[config.mk]
export PLATFORM = asap7
export DESIGN_NAME = sr_pq_param
export DESIGN_NICKNAME = d
export VERILOG_FILES = /design/src/rtl/sr_pq_param.sv
export SDC_FILE = /design/constraint.sdc
export NUM_CORES = 1
export LEC_CHECK = 0
export ABC_AREA = 1
export ABC_CLOCK_PERIOD_IN_PS = 1190
export BUFFER_PORTS_ARGS = -buffer_cell BUFx2_ASAP7_75t_R
export CAP_MARGIN = 20
export CORE_UTILIZATION = 58
export CORNER = WC
export DETAILED_ROUTE_END_ITERATION = 7
export PLACE_DENSITY = 0.74
export SYNTH_ARGS = -nofsm -noshare
export SYNTH_HDL_FRONTEND = slang
export SYNTH_SLANG_ARGS = --single-unit
[constraint.sdc]
# times in ps, capacitances in fF
create_clock -name clk -period 1190 [get_ports clk]
set_input_delay 238 -clock clk [delete_from_list [all_inputs] [get_ports clk]]
set_output_delay 238 -clock clk [all_outputs]
set_load 2 [all_outputs]
[src/rtl/sr_pq_param.sv]
// Shift-register priority queue: sorted cell array with the head in cell 0.
// Define SR_PQ_DISPLACE_EN to let a higher-priority enq evict the tail when full.
package pq_pkg;
  localparam int KEY_WIDTH = 8;
  localparam int VAL_WIDTH = 8;
endpackage

module sr_pq_param #(
  parameter int DEPTH     = 8,
  parameter int KEY_WIDTH = pq_pkg::KEY_WIDTH,
  parameter int VAL_WIDTH = pq_pkg::VAL_WIDTH,
  parameter int MIN_FIRST = 1
) (
  input  logic                           clk,
  input  logic                           rst_n,
  input  logic                           i_enq,
  input  logic                           i_deq,
  input  logic [KEY_WIDTH+VAL_WIDTH-1:0] i_kvi,
  output logic [KEY_WIDTH+VAL_WIDTH-1:0] o_kvo,
  output logic                           o_ovalid,
  output logic                           o_empty,
  output logic                           o_full,
  output logic [$clog2(DEPTH+1)-1:0]     o_count,
  output logic                           o_ovf
`ifdef SR_PQ_DISPLACE_EN
  ,
  output logic [KEY_WIDTH+VAL_WIDTH-1:0] o_drop_kv,
  output logic                           o_drop_valid
`endif
);

  localparam int KVW = KEY_WIDTH + VAL_WIDTH;
  localparam int CW  = $clog2(DEPTH + 1);

  logic [KEY_WIDTH-1:0] r_key [DEPTH];
  logic [VAL_WIDTH-1:0] r_val [DEPTH];
  logic [DEPTH-1:0]     r_vld;
  logic [CW-1:0]        r_count;
  logic                 r_ovf;

  logic [KEY_WIDTH-1:0] w_bKey [DEPTH];
  logic [VAL_WIDTH-1:0] w_bVal [DEPTH];
  logic [DEPTH-1:0]     w_bVld;
  logic [DEPTH-1:0]     w_behind;
  logic [KEY_WIDTH-1:0] w_nKey [DEPTH];
  logic [VAL_WIDTH-1:0] w_nVal [DEPTH];
  logic [DEPTH-1:0]     w_nVld;
  logic [KEY_WIDTH-1:0] w_newKey;
  logic [VAL_WIDTH-1:0] w_newVal;
  logic                 w_full;
  logic                 w_empty;
  logic                 w_doDeq;
  logic                 w_doEnq;
  logic                 w_displace;
  logic                 w_ovf;
  logic [CW-1:0]        w_nCount;

  // True when a cell holding key a sits strictly below a new entry with key b.
  function automatic logic lowerPri(input logic [KEY_WIDTH-1:0] a,
                                    input logic [KEY_WIDTH-1:0] b);
    return (MIN_FIRST != 0) ? (a > b) : (a < b);
  endfunction

  assign w_newKey = i_kvi[KVW-1 -: KEY_WIDTH];
  assign w_newVal = i_kvi[VAL_WIDTH-1:0];
  assign w_full   = (r_count == CW'(DEPTH));
  assign w_empty  = (r_count == '0);
  assign w_doDeq  = i_deq && !w_empty;

`ifdef SR_PQ_DISPLACE_EN
  assign w_displace = i_enq && w_full && !w_doDeq && lowerPri(r_key[DEPTH-1], w_newKey);
`else
  assign w_displace = 1'b0;
`endif

  assign w_doEnq = i_enq && (!w_full || w_doDeq || w_displace);
  assign w_ovf   = i_enq && !w_doEnq;

  always_comb begin
    w_nCount = r_count;
    if (w_doEnq && !w_doDeq && !w_full) w_nCount = r_count + CW'(1);
    else if (w_doDeq && !w_doEnq)       w_nCount = r_count - CW'(1);
  end

  // A dequeue first shifts everything toward the head; insertion then works on that base.
  always_comb begin
    for (int i = 0; i < DEPTH - 1; i++) begin
      w_bKey[i] = w_doDeq ? r_key[i+1] : r_key[i];
      w_bVal[i] = w_doDeq ? r_val[i+1] : r_val[i];
      w_bVld[i] = w_doDeq ? r_vld[i+1] : r_vld[i];
    end
    w_bKey[DEPTH-1] = w_doDeq ? '0   : r_key[DEPTH-1];
    w_bVal[DEPTH-1] = w_doDeq ? '0   : r_val[DEPTH-1];
    w_bVld[DEPTH-1] = w_doDeq ? 1'b0 : r_vld[DEPTH-1];
    for (int i = 0; i < DEPTH; i++) begin
      w_behind[i] = w_bVld[i] && !lowerPri(w_bKey[i], w_newKey);
    end
  end

  // Cells ahead of the insertion point hold, the slot takes the new entry, the rest shift back.
  always_comb begin
    if (w_doEnq && !w_behind[0]) begin
      w_nKey[0] = w_newKey;
      w_nVal[0] = w_newVal;
      w_nVld[0] = 1'b1;
    end else begin
      w_nKey[0] = w_bKey[0];
      w_nVal[0] = w_bVal[0];
      w_nVld[0] = w_bVld[0];
    end
    for (int i = 1; i < DEPTH; i++) begin
      if (!w_doEnq || w_behind[i]) begin
        w_nKey[i] = w_bKey[i];
        w_nVal[i] = w_bVal[i];
        w_nVld[i] = w_bVld[i];
      end else if (w_behind[i-1]) begin
        w_nKey[i] = w_newKey;
        w_nVal[i] = w_newVal;
        w_nVld[i] = 1'b1;
      end else begin
        w_nKey[i] = w_bKey[i-1];
        w_nVal[i] = w_bVal[i-1];
        w_nVld[i] = w_bVld[i-1];
      end
    end
  end

  always_ff @(posedge clk or negedge rst_n) begin
    if (!rst_n) begin
      for (int i = 0; i < DEPTH; i++) begin
        r_key[i] <= '0;
        r_val[i] <= '0;
      end
      r_vld   <= '0;
      r_count <= '0;
      r_ovf   <= 1'b0;
    end else begin
      for (int i = 0; i < DEPTH; i++) begin
        r_key[i] <= w_nKey[i];
        r_val[i] <= w_nVal[i];
      end
      r_vld   <= w_nVld;
      r_count <= w_nCount;
      r_ovf   <= w_ovf;
    end
  end

`ifdef SR_PQ_DISPLACE_EN
  logic [KVW-1:0] r_dropKv;
  logic           r_dropValid;

  always_ff @(posedge clk or negedge rst_n) begin
    if (!rst_n) begin
      r_dropKv    <= '0;
      r_dropValid <= 1'b0;
    end else begin
      r_dropKv    <= w_displace ? {r_key[DEPTH-1], r_val[DEPTH-1]} : '0;
      r_dropValid <= w_displace;
    end
  end

  assign o_drop_kv    = r_dropKv;
  assign o_drop_valid = r_dropValid;
`endif

  assign o_kvo    = {r_key[0], r_val[0]};
  assign o_ovalid = r_vld[0];
  assign o_count  = r_count;
  assign o_empty  = w_empty;
  assign o_full   = w_full;
  assign o_ovf    = r_ovf;

endmodule

==> results of run 1 <==
-- area by class of cell --
class                      count  share of cell area [%]
tap                          148                   1.750
clock buffer                  23                   1.798
clock inverter                 7                  0.2543
multi-input combinational   1572                   64.27
timing repair buffer          95                   3.051
tie                          141                   2.501
sequential                   141                   21.68
inverter                     262                   4.695
-- critical path, stage by stage --
cell and delay [ps]:
BUFx2 39, OAI21x1 25, BUFx6f 48, BUFx2 77
NAND2x1 35, INVx1 32, OAI21x1 24, NAND2x1 33
NOR2x1 21, NAND2x1 34, NOR2x1 35, AOI21x1 108
NOR2x1 105, BUFx3 78, OAI21x1 33, OAI21x1 22
-- metrics by stage --
stage / util, % / power [uW] / instance area [sq um] / hold slack, ps
floorplan: - / 913.7 / 242.3 / 102.0
global placement: 60.01 / 974.8 / 241.5 / 104.9
detailed placement: 60.01 / 984.9 / 241.5 / 104.9
CTS: 61.27 / 1094 / 246.6 / 105.0
global route: 61.27 / 1143 / 246.6 / 108.8
finish: 61.27 / 1094 / 246.6 / 104.6
-- cell usage in the layout, fill, tap and decap left out, drive strengths merged, types with 5 or more instances in the layout --
| cell type | count |
|---|---|
| NAND2 | 434 |
| OAI21 | 408 |
| INV | 269 |
| NOR2 | 266 |
| AOI21 | 172 |
| AND2 | 148 |
| DFFASRHQN | 141 |
| TIEHI | 141 |
| BUF | 118 |
| AO21 | 75 |
| AND3 | 30 |
| NAND3 | 18 |
| OA21 | 9 |
| XOR2 | 5 |
-- power by group through the flow --
stage	Combinational [uW]	Sequential (uW)	Clock (uW)
floorplan	682	231	0
global placement	736	239	0
detailed placement	746	239	0
CTS	748	237	109
global route	790	240	113
finish	749	237	109
-- sequential cells by signal, summed over array words and instances, names as in the netlist --
signal	count
r_val	56
r_key	56
o_ovf	1
r_vld	8
o_kvo	16
o_count	4
-- routing by layer --
metal	vias up	share of wire, %
M7	-	0
M6	0	0
M5	0	1.1
M4	58	10
M3	970	52
M2	9787	37
M1	6756	-
-- kinds of logic after synthesis --
| kind of cell | share of synthesized area, % |
|---|---|
| simple gates | 34.59 |
| other cells | 0.01852 |
| flops | 22.63 |
| fa+ha+maj | 0.2284 |
| compound gates | 31.93 |
| buf+inv | 10.26 |
| xor+xnor | 0.3395 |
-- how the worst min path moves through the flow --
stage / slack [ps] / startpoint / end
6_report: 105 / r_val[1] / r_val[1]
3_5_place_dp: 105 / r_val[1] / r_val[1]
2_1_floorplan: 102 / r_val[0] / r_val[0]
3_3_place_gp: 105 / r_val[3] / r_val[3]
5_1_grt: 109 / r_val[1] / r_val[1]
4_1_cts: 105 / r_val[1] / r_val[1]
==> results.sh, run 1 <==
export IMPL_p_sw_share_pct=51.54
export IMPL_cts_tree="built"
export IMPL_synth_area_sq_um=236.2
export IMPL_ant_nets=0
export IMPL_busiest_layer="M2"
export IMPL_die_area_sq_um=492.0
export IMPL_clk_pin_slew_ps=24
export IMPL_wl_m2_mm=1.773
export IMPL_drt_iter0_drc=234
export IMPL_cp_start_kind="input pin"
export IMPL_holdPathStages=3
export IMPL_p_comb_share_pct=68.4
export IMPL_cp_data_required_time_ps=1293
export IMPL_hp_class="reg -> reg"
export IMPL_critPathCapture="o_kvo[4]"
export IMPL_cts_buffer_depth=2
export IMPL_start_util_pct=58.69
export IMPL_vias_per_cell=7.355
export IMPL_finalSetupViolCount=0
export IMPL_grt_max_degree=87
export IMPL_grtUsagem3_pct=25.90
export IMPL_gp_congestion=0.6134
export IMPL_worst_pin_slew_ps=294.2
export IMPL_postSynthAreaPerCell_sq_um=0.1116
export IMPL_synth_cell_type_count=26
export IMPL_io_pins=44
export IMPL_seq_area_frac_synth_pct=22.63
export IMPL_cts_made_buffers=17
export IMPL_fin_ws_ps=287.6
export IMPL_drt_first_pass_iters=4
export IMPL_drive_gt1_share_pct=14.50
export IMPL_wl_m4_microns=495
export IMPL_ctsHtreeMaxLevel=4
export IMPL_synth_largest_area_cell="DFFASRHQNx1"
export IMPL_row_count=74
export IMPL_grt_pass1_wl_mm=7.795
export IMPL_cp_end_kind="flop"
export IMPL_grtUsageTotal_pct=12.17
export IMPL_arrival_ps=1006
export IMPL_clkLatencyLatePin_ps=127
export IMPL_r2r_end="o_kvo[4]"
export IMPL_synth_area_leaders="DFFASRHQNx1 23%, OAI21x1 20%, NAND2x1 15%"
export IMPL_reg2reg_slack_ps=314
export IMPL_fmax_ghz=1.108
export IMPL_max_vdd_ir_drop_v=0.001386
export IMPL_synthArstFlopShare_pct=100.0
export IMPL_p_int_uw=528.1
export IMPL_p_sw_uw=563.9
export IMPL_rr_worst_depth=16
export IMPL_regArea_sq_um=53.45
export IMPL_die_x_microns=22.18
export IMPL_coreArea_sq_um=402.4
export IMPL_ys_warn_count=1
export IMPL_r2r_start="o_count[2]"
export IMPL_grtUsagem2_pct=29.67
export IMPL_rsz0062_at_grt="false"
export IMPL_yosysMostFrequentCell="NAND2x1"
export IMPL_drc=0
export IMPL_die_y_microns=22.18
export IMPL_drv_cap=0
export IMPL_final_cell_count_no_fill=2389
export IMPL_cts_setup_buffers=0
export IMPL_cts_resized=0
export IMPL_synth_common_cells="413 x NAND2x1, 408 x OAI21x1, 261 x INVx1"
export IMPL_crit_type="in -> reg"
export IMPL_wl_m3_mm=2.468
export IMPL_pre_cts_slack_ps=174.7
export IMPL_dp_cells=2359
export IMPL_diodes=0
export IMPL_slew_limit_headroom_pct=8.068
export IMPL_grt_pass1_vias=16300
export IMPL_wl_per_cell_microns=2.005
export IMPL_path_max_fanout=17
export IMPL_power_share_clock_pct=9.9
export IMPL_min_period_ps=902.4
export IMPL_hold_buffers=0
export IMPL_hold_violations=0
export IMPL_root_buffer="BUFx4"
export IMPL_nets=2252
export IMPL_tns_ps=0
export IMPL_ys_flop_type="DFFASRHQNx1"
export IMPL_p_per_area_nw_per_um2=4438
export IMPL_crit_start="i_deq"
export IMPL_area_growth_synth_to_final_pct=4.389
export IMPL_clock_sinks=141
export IMPL_drv_slew=0
export IMPL_port_buffers=43
export IMPL_syn_inst=2116
export IMPL_status="finished clean"
export IMPL_nFillCells=2282
export IMPL_p_seq_share_pct=21.6
export IMPL_p_leak_uw=2.197
export IMPL_via_count=17570
export IMPL_grt_overflow=0
export IMPL_grtUsagem4_pct=1.668
export IMPL_ys_ff_latch=141
export IMPL_fin_worst_skew_ps=8.063
export IMPL_finalCritPeriodShare_pct=75.83
export IMPL_yosysTopAreaCellShare_pct=22.63
export IMPL_drt_total_wl_mm=4.789
export IMPL_hpwl_mm=3.773
export IMPL_multi_input_area_sq_um=158.5
Power figures use the tool's default switching activity.
==> run 2, diff against run 1 <==
--- a/config.mk
+++ b/config.mk
@@ -6,13 +6,13 @@
 export NUM_CORES = 1
 export LEC_CHECK = 0
 export ABC_AREA = 1
-export ABC_CLOCK_PERIOD_IN_PS = 1190
+export ABC_CLOCK_PERIOD_IN_PS = 782
 export BUFFER_PORTS_ARGS = -buffer_cell BUFx2_ASAP7_75t_R
 export CAP_MARGIN = 20
 export CORE_UTILIZATION = 58
 export CORNER = WC
 export DETAILED_ROUTE_END_ITERATION = 7
-export PLACE_DENSITY = 0.74
+export PLACE_DENSITY = 0.77
 export SYNTH_ARGS = -nofsm -noshare
 export SYNTH_HDL_FRONTEND = slang
 export SYNTH_SLANG_ARGS = --single-unit
==> constraint.sdc (replaced) <==
# times in ps, capacitances in fF
create_clock -name clk -period 782 [get_ports clk]
set_input_delay 156.4 -clock clk [delete_from_list [all_inputs] [get_ports clk]]
set_output_delay 156.4 -clock clk [all_outputs]
set_load 2 [all_outputs]
==> run 2 against run 1 <==
Against the previous run:
- register-to-register slack got worse by 290 ps
- clock power grew 50%
- core utilization rose by 1.0 points
- clock skew increased by 0.94 ps
- critical path depth did not move
- non-clock buffer count up 34
- clock-buffer cell count fell by 4
- worst hold slack got worse by 66 ps
- largest power group unchanged
==> results.sh, run 2 (synthesized netlist as in run 1, its figures left out) <==
export IMPL_grtUsageTotal_pct=12.38
export IMPL_critical_path_most_common_cell="NAND2x1"
export IMPL_cts_setup_buffers=0
export IMPL_crit_type="reg -> reg"
export IMPL_hold_violations=0
export IMPL_critPathBufInv=4
export IMPL_clkLatencyLatePin_ps=130
export IMPL_dp_cells=2393
export IMPL_grt_pass1_vias=16470
export IMPL_ctsHtreeMaxLevel=4
export IMPL_fin_worst_skew_ps=8.999
export IMPL_tns_ps=0
export IMPL_row_count=74
export IMPL_die_x_microns=22.18
export IMPL_cp_data_required_time_ps=876
export IMPL_rr_worst_depth=16
export IMPL_drt_iter0_drc=283
export IMPL_rsz0062_at_grt="false"
export IMPL_diodes=0
export IMPL_mostFrequentLayoutCell="NAND2x1"
export IMPL_status="finished clean"
export IMPL_cp_start_kind="flop"
export IMPL_finalCritPeriodShare_pct=96.52
export IMPL_root_buffer="BUFx4"
export IMPL_hpwl_mm=3.845
export IMPL_port_buffers=43
export IMPL_clock_sinks=141
export IMPL_cts_tree="built"
export IMPL_grt_max_degree=72
export IMPL_drt_first_pass_iters=4
export IMPL_layout_common_cells="413 x NAND2x1, 408 x OAI21x1, 258 x NOR2x1"
export IMPL_path_cells="NAND2x1 > OAI21x1 > BUFx6f > BUFx2 > NOR2x1 > OAI21x1 > NAND2x1 > NOR2x1 > NAND2x1 > NOR2x1 > INVx1 > NAND2x2 > AOI21x1 > BUFx3 > NAND2x1 > OAI21x1"
export IMPL_slew_limit_headroom_pct=26.47
export IMPL_cts_made_buffers=17
export IMPL_area_growth_synth_to_final_pct=6.092
export IMPL_max_stage_delay_ps=115
export IMPL_coreArea_sq_um=402.4
export IMPL_finalSetupViolCount=0
export IMPL_drt_total_wl_mm=4.870
export IMPL_io_pins=44
export IMPL_cts_resized=0
export IMPL_r2r_start="o_count[2]"
export IMPL_wl_per_cell_microns=2.008
export IMPL_reg2reg_slack_ps=27
export IMPL_worst_pin_slew_ps=235.3
export IMPL_vias_per_cell=7.320
export IMPL_critPathSlowestCell="DFFASRHQNx1"
export IMPL_post_route_util_pct=62.27
export IMPL_cp_top_family="simple AND/OR/NAND/NOR gates"
export IMPL_nets=2286
export IMPL_hold_buffers=0
export IMPL_drv_slew=0
export IMPL_cts_buffer_depth=2
export IMPL_power_uw=1679
export IMPL_p_per_area_nw_per_um2=6700
export IMPL_die_y_microns=22.18
export IMPL_drv_cap=0
export IMPL_fmax_ghz=1.325
export IMPL_start_util_pct=58.69
export IMPL_via_count=17750
export IMPL_grt_pass1_wl_mm=7.916
export IMPL_ant_nets=0
export IMPL_die_area_sq_um=492.0
export IMPL_p_leak_uw=2.262
export IMPL_drc=0
export IMPL_max_vdd_ir_drop_v=0.002439
export IMPL_drive_gt1_share_pct=15.85
export IMPL_final_cell_count_no_fill=2425
export IMPL_min_period_ps=754.8
export IMPL_grt_overflow=0
export IMPL_clk_pin_slew_ps=27
export IMPL_r2r_end="r_val[17]"
export IMPL_hp_class="in -> async"
export IMPL_path_max_fanout=31
export IMPL_cp_end_kind="flop"
export IMPL_arrival_ps=849
export IMPL_gp_congestion=0.6245
-- run 2: through the flow --
stage | hold slack [ps] | worst slack [ps] | cell area (sq um)
CTS | 42.82 | 41.70 | 250.6
detailed placement | 105.7 | 8.773 | 244.9
finish | 38.27 | 27.25 | 250.6
global placement | 105.3 | 24.20 | 244.9
global route | 38.97 | 6.634 | 250.6
floorplan | 102.0 | 60.45 | 242.3
-- run 2: worst max path at each step --
stage | from | to | slack [ps] | cells after the start
6_report | o_count[2] | r_val[17] | 27 | 16
3_3_place_gp | i_deq | r_val[18] | 24 | 16
4_1_cts | o_count[2] | r_val[17] | 42 | 16
5_1_grt | o_count[2] | r_val[29] | 7 | 16
2_1_floorplan | i_deq | o_count[3] | 60 | 14
3_5_place_dp | i_deq | r_val[21] | 9 | 16
-- run 2: layer usage --
metal  part of all wire [%]  vias up  GRT usage [%]  wire [microns]
M5                      1.3        0          1.651              64
M2                       36     9754          30.57            1731
M1                        -     6826              -               -
M4                       12       69          1.525             576
M6                        0        0              0               0
M3                       51     1102          26.18            2498
M7                        0        -              0               0
-- run 2: power by group --
part | switching (uW) | internal [uW] | leakage (uW) | total [uW]
sequential | 65.6 | 294 | 0.347 | 360
clock | 78.3 | 86.1 | 0.0984 | 164
combinational | 730 | 422 | 1.82 | 1150
total | 874 | 803 | 2.26 | 1680
-- run 2: area by class of cell --
type	instances	area [sq um]
multi-input combinational	1572	158.5
fill	2200	151.9
sequential	141	53.45
inverter	262	11.58
timing repair buffer	129	10.95
tie	141	6.167
tap	148	4.316
clock buffer	19	3.747
clock inverter	13	1.910
==> run 3, diff against run 2 <==
--- a/config.mk
+++ b/config.mk
@@ -5,7 +5,7 @@
 export SDC_FILE = /design/constraint.sdc
 export NUM_CORES = 1
 export LEC_CHECK = 0
-export ABC_AREA = 1
+export ABC_AREA = 0
 export ABC_CLOCK_PERIOD_IN_PS = 782
 export BUFFER_PORTS_ARGS = -buffer_cell BUFx2_ASAP7_75t_R
 export CAP_MARGIN = 20
==> run 3 against run 2 <==
Against the previous run:
- routed wire length down 4.2%
- sequential cell count unchanged
- worst hold slack better by 4.5 ps
- first-iteration DRC count up 39%
- clock-buffer cell count unchanged
- critical path type unchanged
- largest power group unchanged
==> results.sh, run 3 <==
export IMPL_min_period_ps=755.6
export IMPL_critical_path_most_common_cell="BUFx6f"
export IMPL_hold_violations=0
export IMPL_synth_common_cells="162 x AND2x2, 153 x AO21x1, 144 x BUFx2"
export IMPL_finalCritPeriodShare_pct=96.62
export IMPL_r2r_end="r_val[40]"
export IMPL_rsz0062_at_grt="false"
export IMPL_grt_pass1_vias=14490
export IMPL_cts_resized=0
export IMPL_postSynthAreaPerCell_sq_um=0.1292
export IMPL_synthArstFlopShare_pct=100.0
export IMPL_drv_cap=0
export IMPL_hpwl_mm=3.339
export IMPL_synth_area_sq_um=206.1
export IMPL_tns_ps=0
export IMPL_coreArea_sq_um=350.1
export IMPL_fin_worst_skew_ps=8.251
export IMPL_syn_inst=1596
export IMPL_cp_end_kind="flop"
export IMPL_drt_iter0_drc=393
export IMPL_cts_tree="built"
export IMPL_wl_per_cell_microns=2.501
export IMPL_crit_type="reg -> reg"
export IMPL_critPathSlowestCell="AND4x1"
export IMPL_ant_nets=0
export IMPL_finalSetupViolCount=0
export IMPL_cts_buffer_depth=2
export IMPL_gp_congestion=0.5847
export IMPL_drive_gt1_share_pct=35.82
export IMPL_p_per_area_nw_per_um2=6306
export IMPL_synth_area_leaders="DFFASRHQNx1 26%, OA31x2 7.5%, AND2x2 6.9%"
export IMPL_diodes=0
export IMPL_grt_overflow=0
export IMPL_die_area_sq_um=434.8
export IMPL_row_count=69
export IMPL_start_util_pct=58.88
export IMPL_synth_largest_area_cell="DFFASRHQNx1"
export IMPL_rr_worst_depth=11
export IMPL_final_cell_count_no_fill=1866
export IMPL_nets=1737
export IMPL_cp_data_required_time_ps=872
export IMPL_hp_class="in -> async"
export IMPL_drt_total_wl_mm=4.667
export IMPL_reg2reg_slack_ps=26
export IMPL_path_cells="AND4x1 > NOR2x1 > BUFx6f > BUFx6f > AOI21x1 > XNOR2x2 > AND3x1 > AO31x2 > BUFx6f > NAND2x1 > AOI221x1"
export IMPL_cts_setup_buffers=0
export IMPL_hold_buffers=0
export IMPL_seq_area_frac_synth_pct=25.93
export IMPL_drt_first_pass_iters=6
export IMPL_grt_pass1_wl_mm=7.301
export IMPL_ctsHtreeMaxLevel=4
export IMPL_cp_start_kind="flop"
export IMPL_drc=0
export IMPL_worstSetupPathDepth=11
export IMPL_die_x_microns=20.85
export IMPL_yosysTopAreaCellShare_pct=25.93
export IMPL_grt_max_degree=77
export IMPL_fmax_ghz=1.323
export IMPL_r2r_start="o_count[1]"
export IMPL_root_buffer="BUFx4"
export IMPL_ys_ff_latch=141
export IMPL_cts_made_buffers=17
export IMPL_port_buffers=43
export IMPL_area_growth_synth_to_final_pct=7.377
export IMPL_vias_per_cell=8.607
export IMPL_drv_slew=0
export IMPL_nFillCells=1867
export IMPL_crit_start="o_count[1]"
export IMPL_dp_cells=1834
export IMPL_slew_limit_headroom_pct=23.61
export IMPL_layout_common_cells="162 x AND2x2, 153 x AO21x1, 141 x DFFASRHQNx1, 141 x TIEHIx1, 101 x INVx1"
export IMPL_p_leak_uw=2.145
export IMPL_grtUsageTotal_pct=12.84
export IMPL_cp_top_family="simple AND/OR/NAND/NOR gates"
export IMPL_via_count=16060
export IMPL_ys_flop_type="DFFASRHQNx1"
export IMPL_worst_pin_slew_ps=244.5
export IMPL_clkLatencyLatePin_ps=129
export IMPL_die_y_microns=20.85
export IMPL_max_vdd_ir_drop_v=0.001994
export IMPL_arrival_ps=845
export IMPL_path_max_fanout=29
export IMPL_yosysMostFrequentCell="AND2x2"
export IMPL_ys_warn_count=1
export IMPL_max_stage_delay_ps=100
export IMPL_clock_sinks=141
export IMPL_clk_pin_slew_ps=26
export IMPL_synth_cell_type_count=43
export IMPL_mostFrequentLayoutCell="AND2x2"
export IMPL_critPathCapture="r_val[40]"
export IMPL_status="finished clean"
export IMPL_critPathBufInv=3
export IMPL_io_pins=44
[run 3: cell count changes after synthesis, sizes merged, moves of 35 or more]
cell / change
OA31: +71
NOR2: -181
AND3: +35
INV: -160
AND5: +42
OA211: +36
OR3: +44
NAND2: -355
AOI21: -112
OAI21: -373
AO21: +78
OA21: +79
[run 3: report_power, final]
group / internal (uW) / total, uW / switching (uW)
registers: 289 / 363 / 73.5
clock network: 87.8 / 169 / 81.5
logic: 425 / 864 / 437
[run 3: stage by stage]
stage	cell area [sq um]	power [uW]	worst slack (ps)	hold slack [ps]	utilization [%]
after global placement	215.1	1209	29.03	124.6	61.44
after detailed placement	215.1	1219	21.21	123.3	61.44
final	221.4	1396	26.40	42.77	63.23
after global routing	221.4	1444	10.73	40.51	63.23
after floorplan	212.3	1127	30.08	105.9	-
after CTS	221.4	1389	42.03	47.27	63.23
[run 3: final cells by class]
| type | instances | area, sq um | area share (%) |
|---|---|---|---|
| Tie cell | 141 | 6.167 | 2.786 |
| Sequential cell | 141 | 53.45 | 24.15 |
| Multi-Input combinational cell | 1182 | 135.2 | 61.09 |
| Inverter | 102 | 4.520 | 2.042 |
| Clock inverter | 13 | 2.522 | 1.140 |
| Timing Repair Buffer | 130 | 11.69 | 5.283 |
| Tap cell | 138 | 4.024 | 1.818 |
| Clock buffer | 19 | 3.747 | 1.693 |
[run 3: how the worst min path moves through the flow]
stage                           end       from  slack, ps
final                      r_val[3]      rst_n         43
after CTS                  r_val[0]      rst_n         47
after global placement    r_val[40]  r_val[40]        125
after global routing       r_val[0]      rst_n         41
after floorplan            r_vld[0]   r_vld[0]        106
after detailed placement  r_val[21]  r_val[21]        123
[run 3: layer usage]
metal	part of all wire (%)	wire (microns)	track usage, %	vias up
M7	0	0	0	-
M1	-	-	-	5852
M5	1.4	67	1.893	0
M3	52	2438	27.71	1143
M2	35	1615	29.98	8995
M6	0	0	0	0
M4	12	546	2.509	70
[run 3: kinds of logic after synthesis]
logic type | after synthesis | share of synthesized area, %
flops | 141 | 25.93
xor+xnor | 26 | 2.023
fa+ha+maj | 21 | 1.407
other cells | 1 | 0.02122
buf+inv | 272 | 8.452
compound gates | 553 | 35.40
simple gates | 582 | 26.77
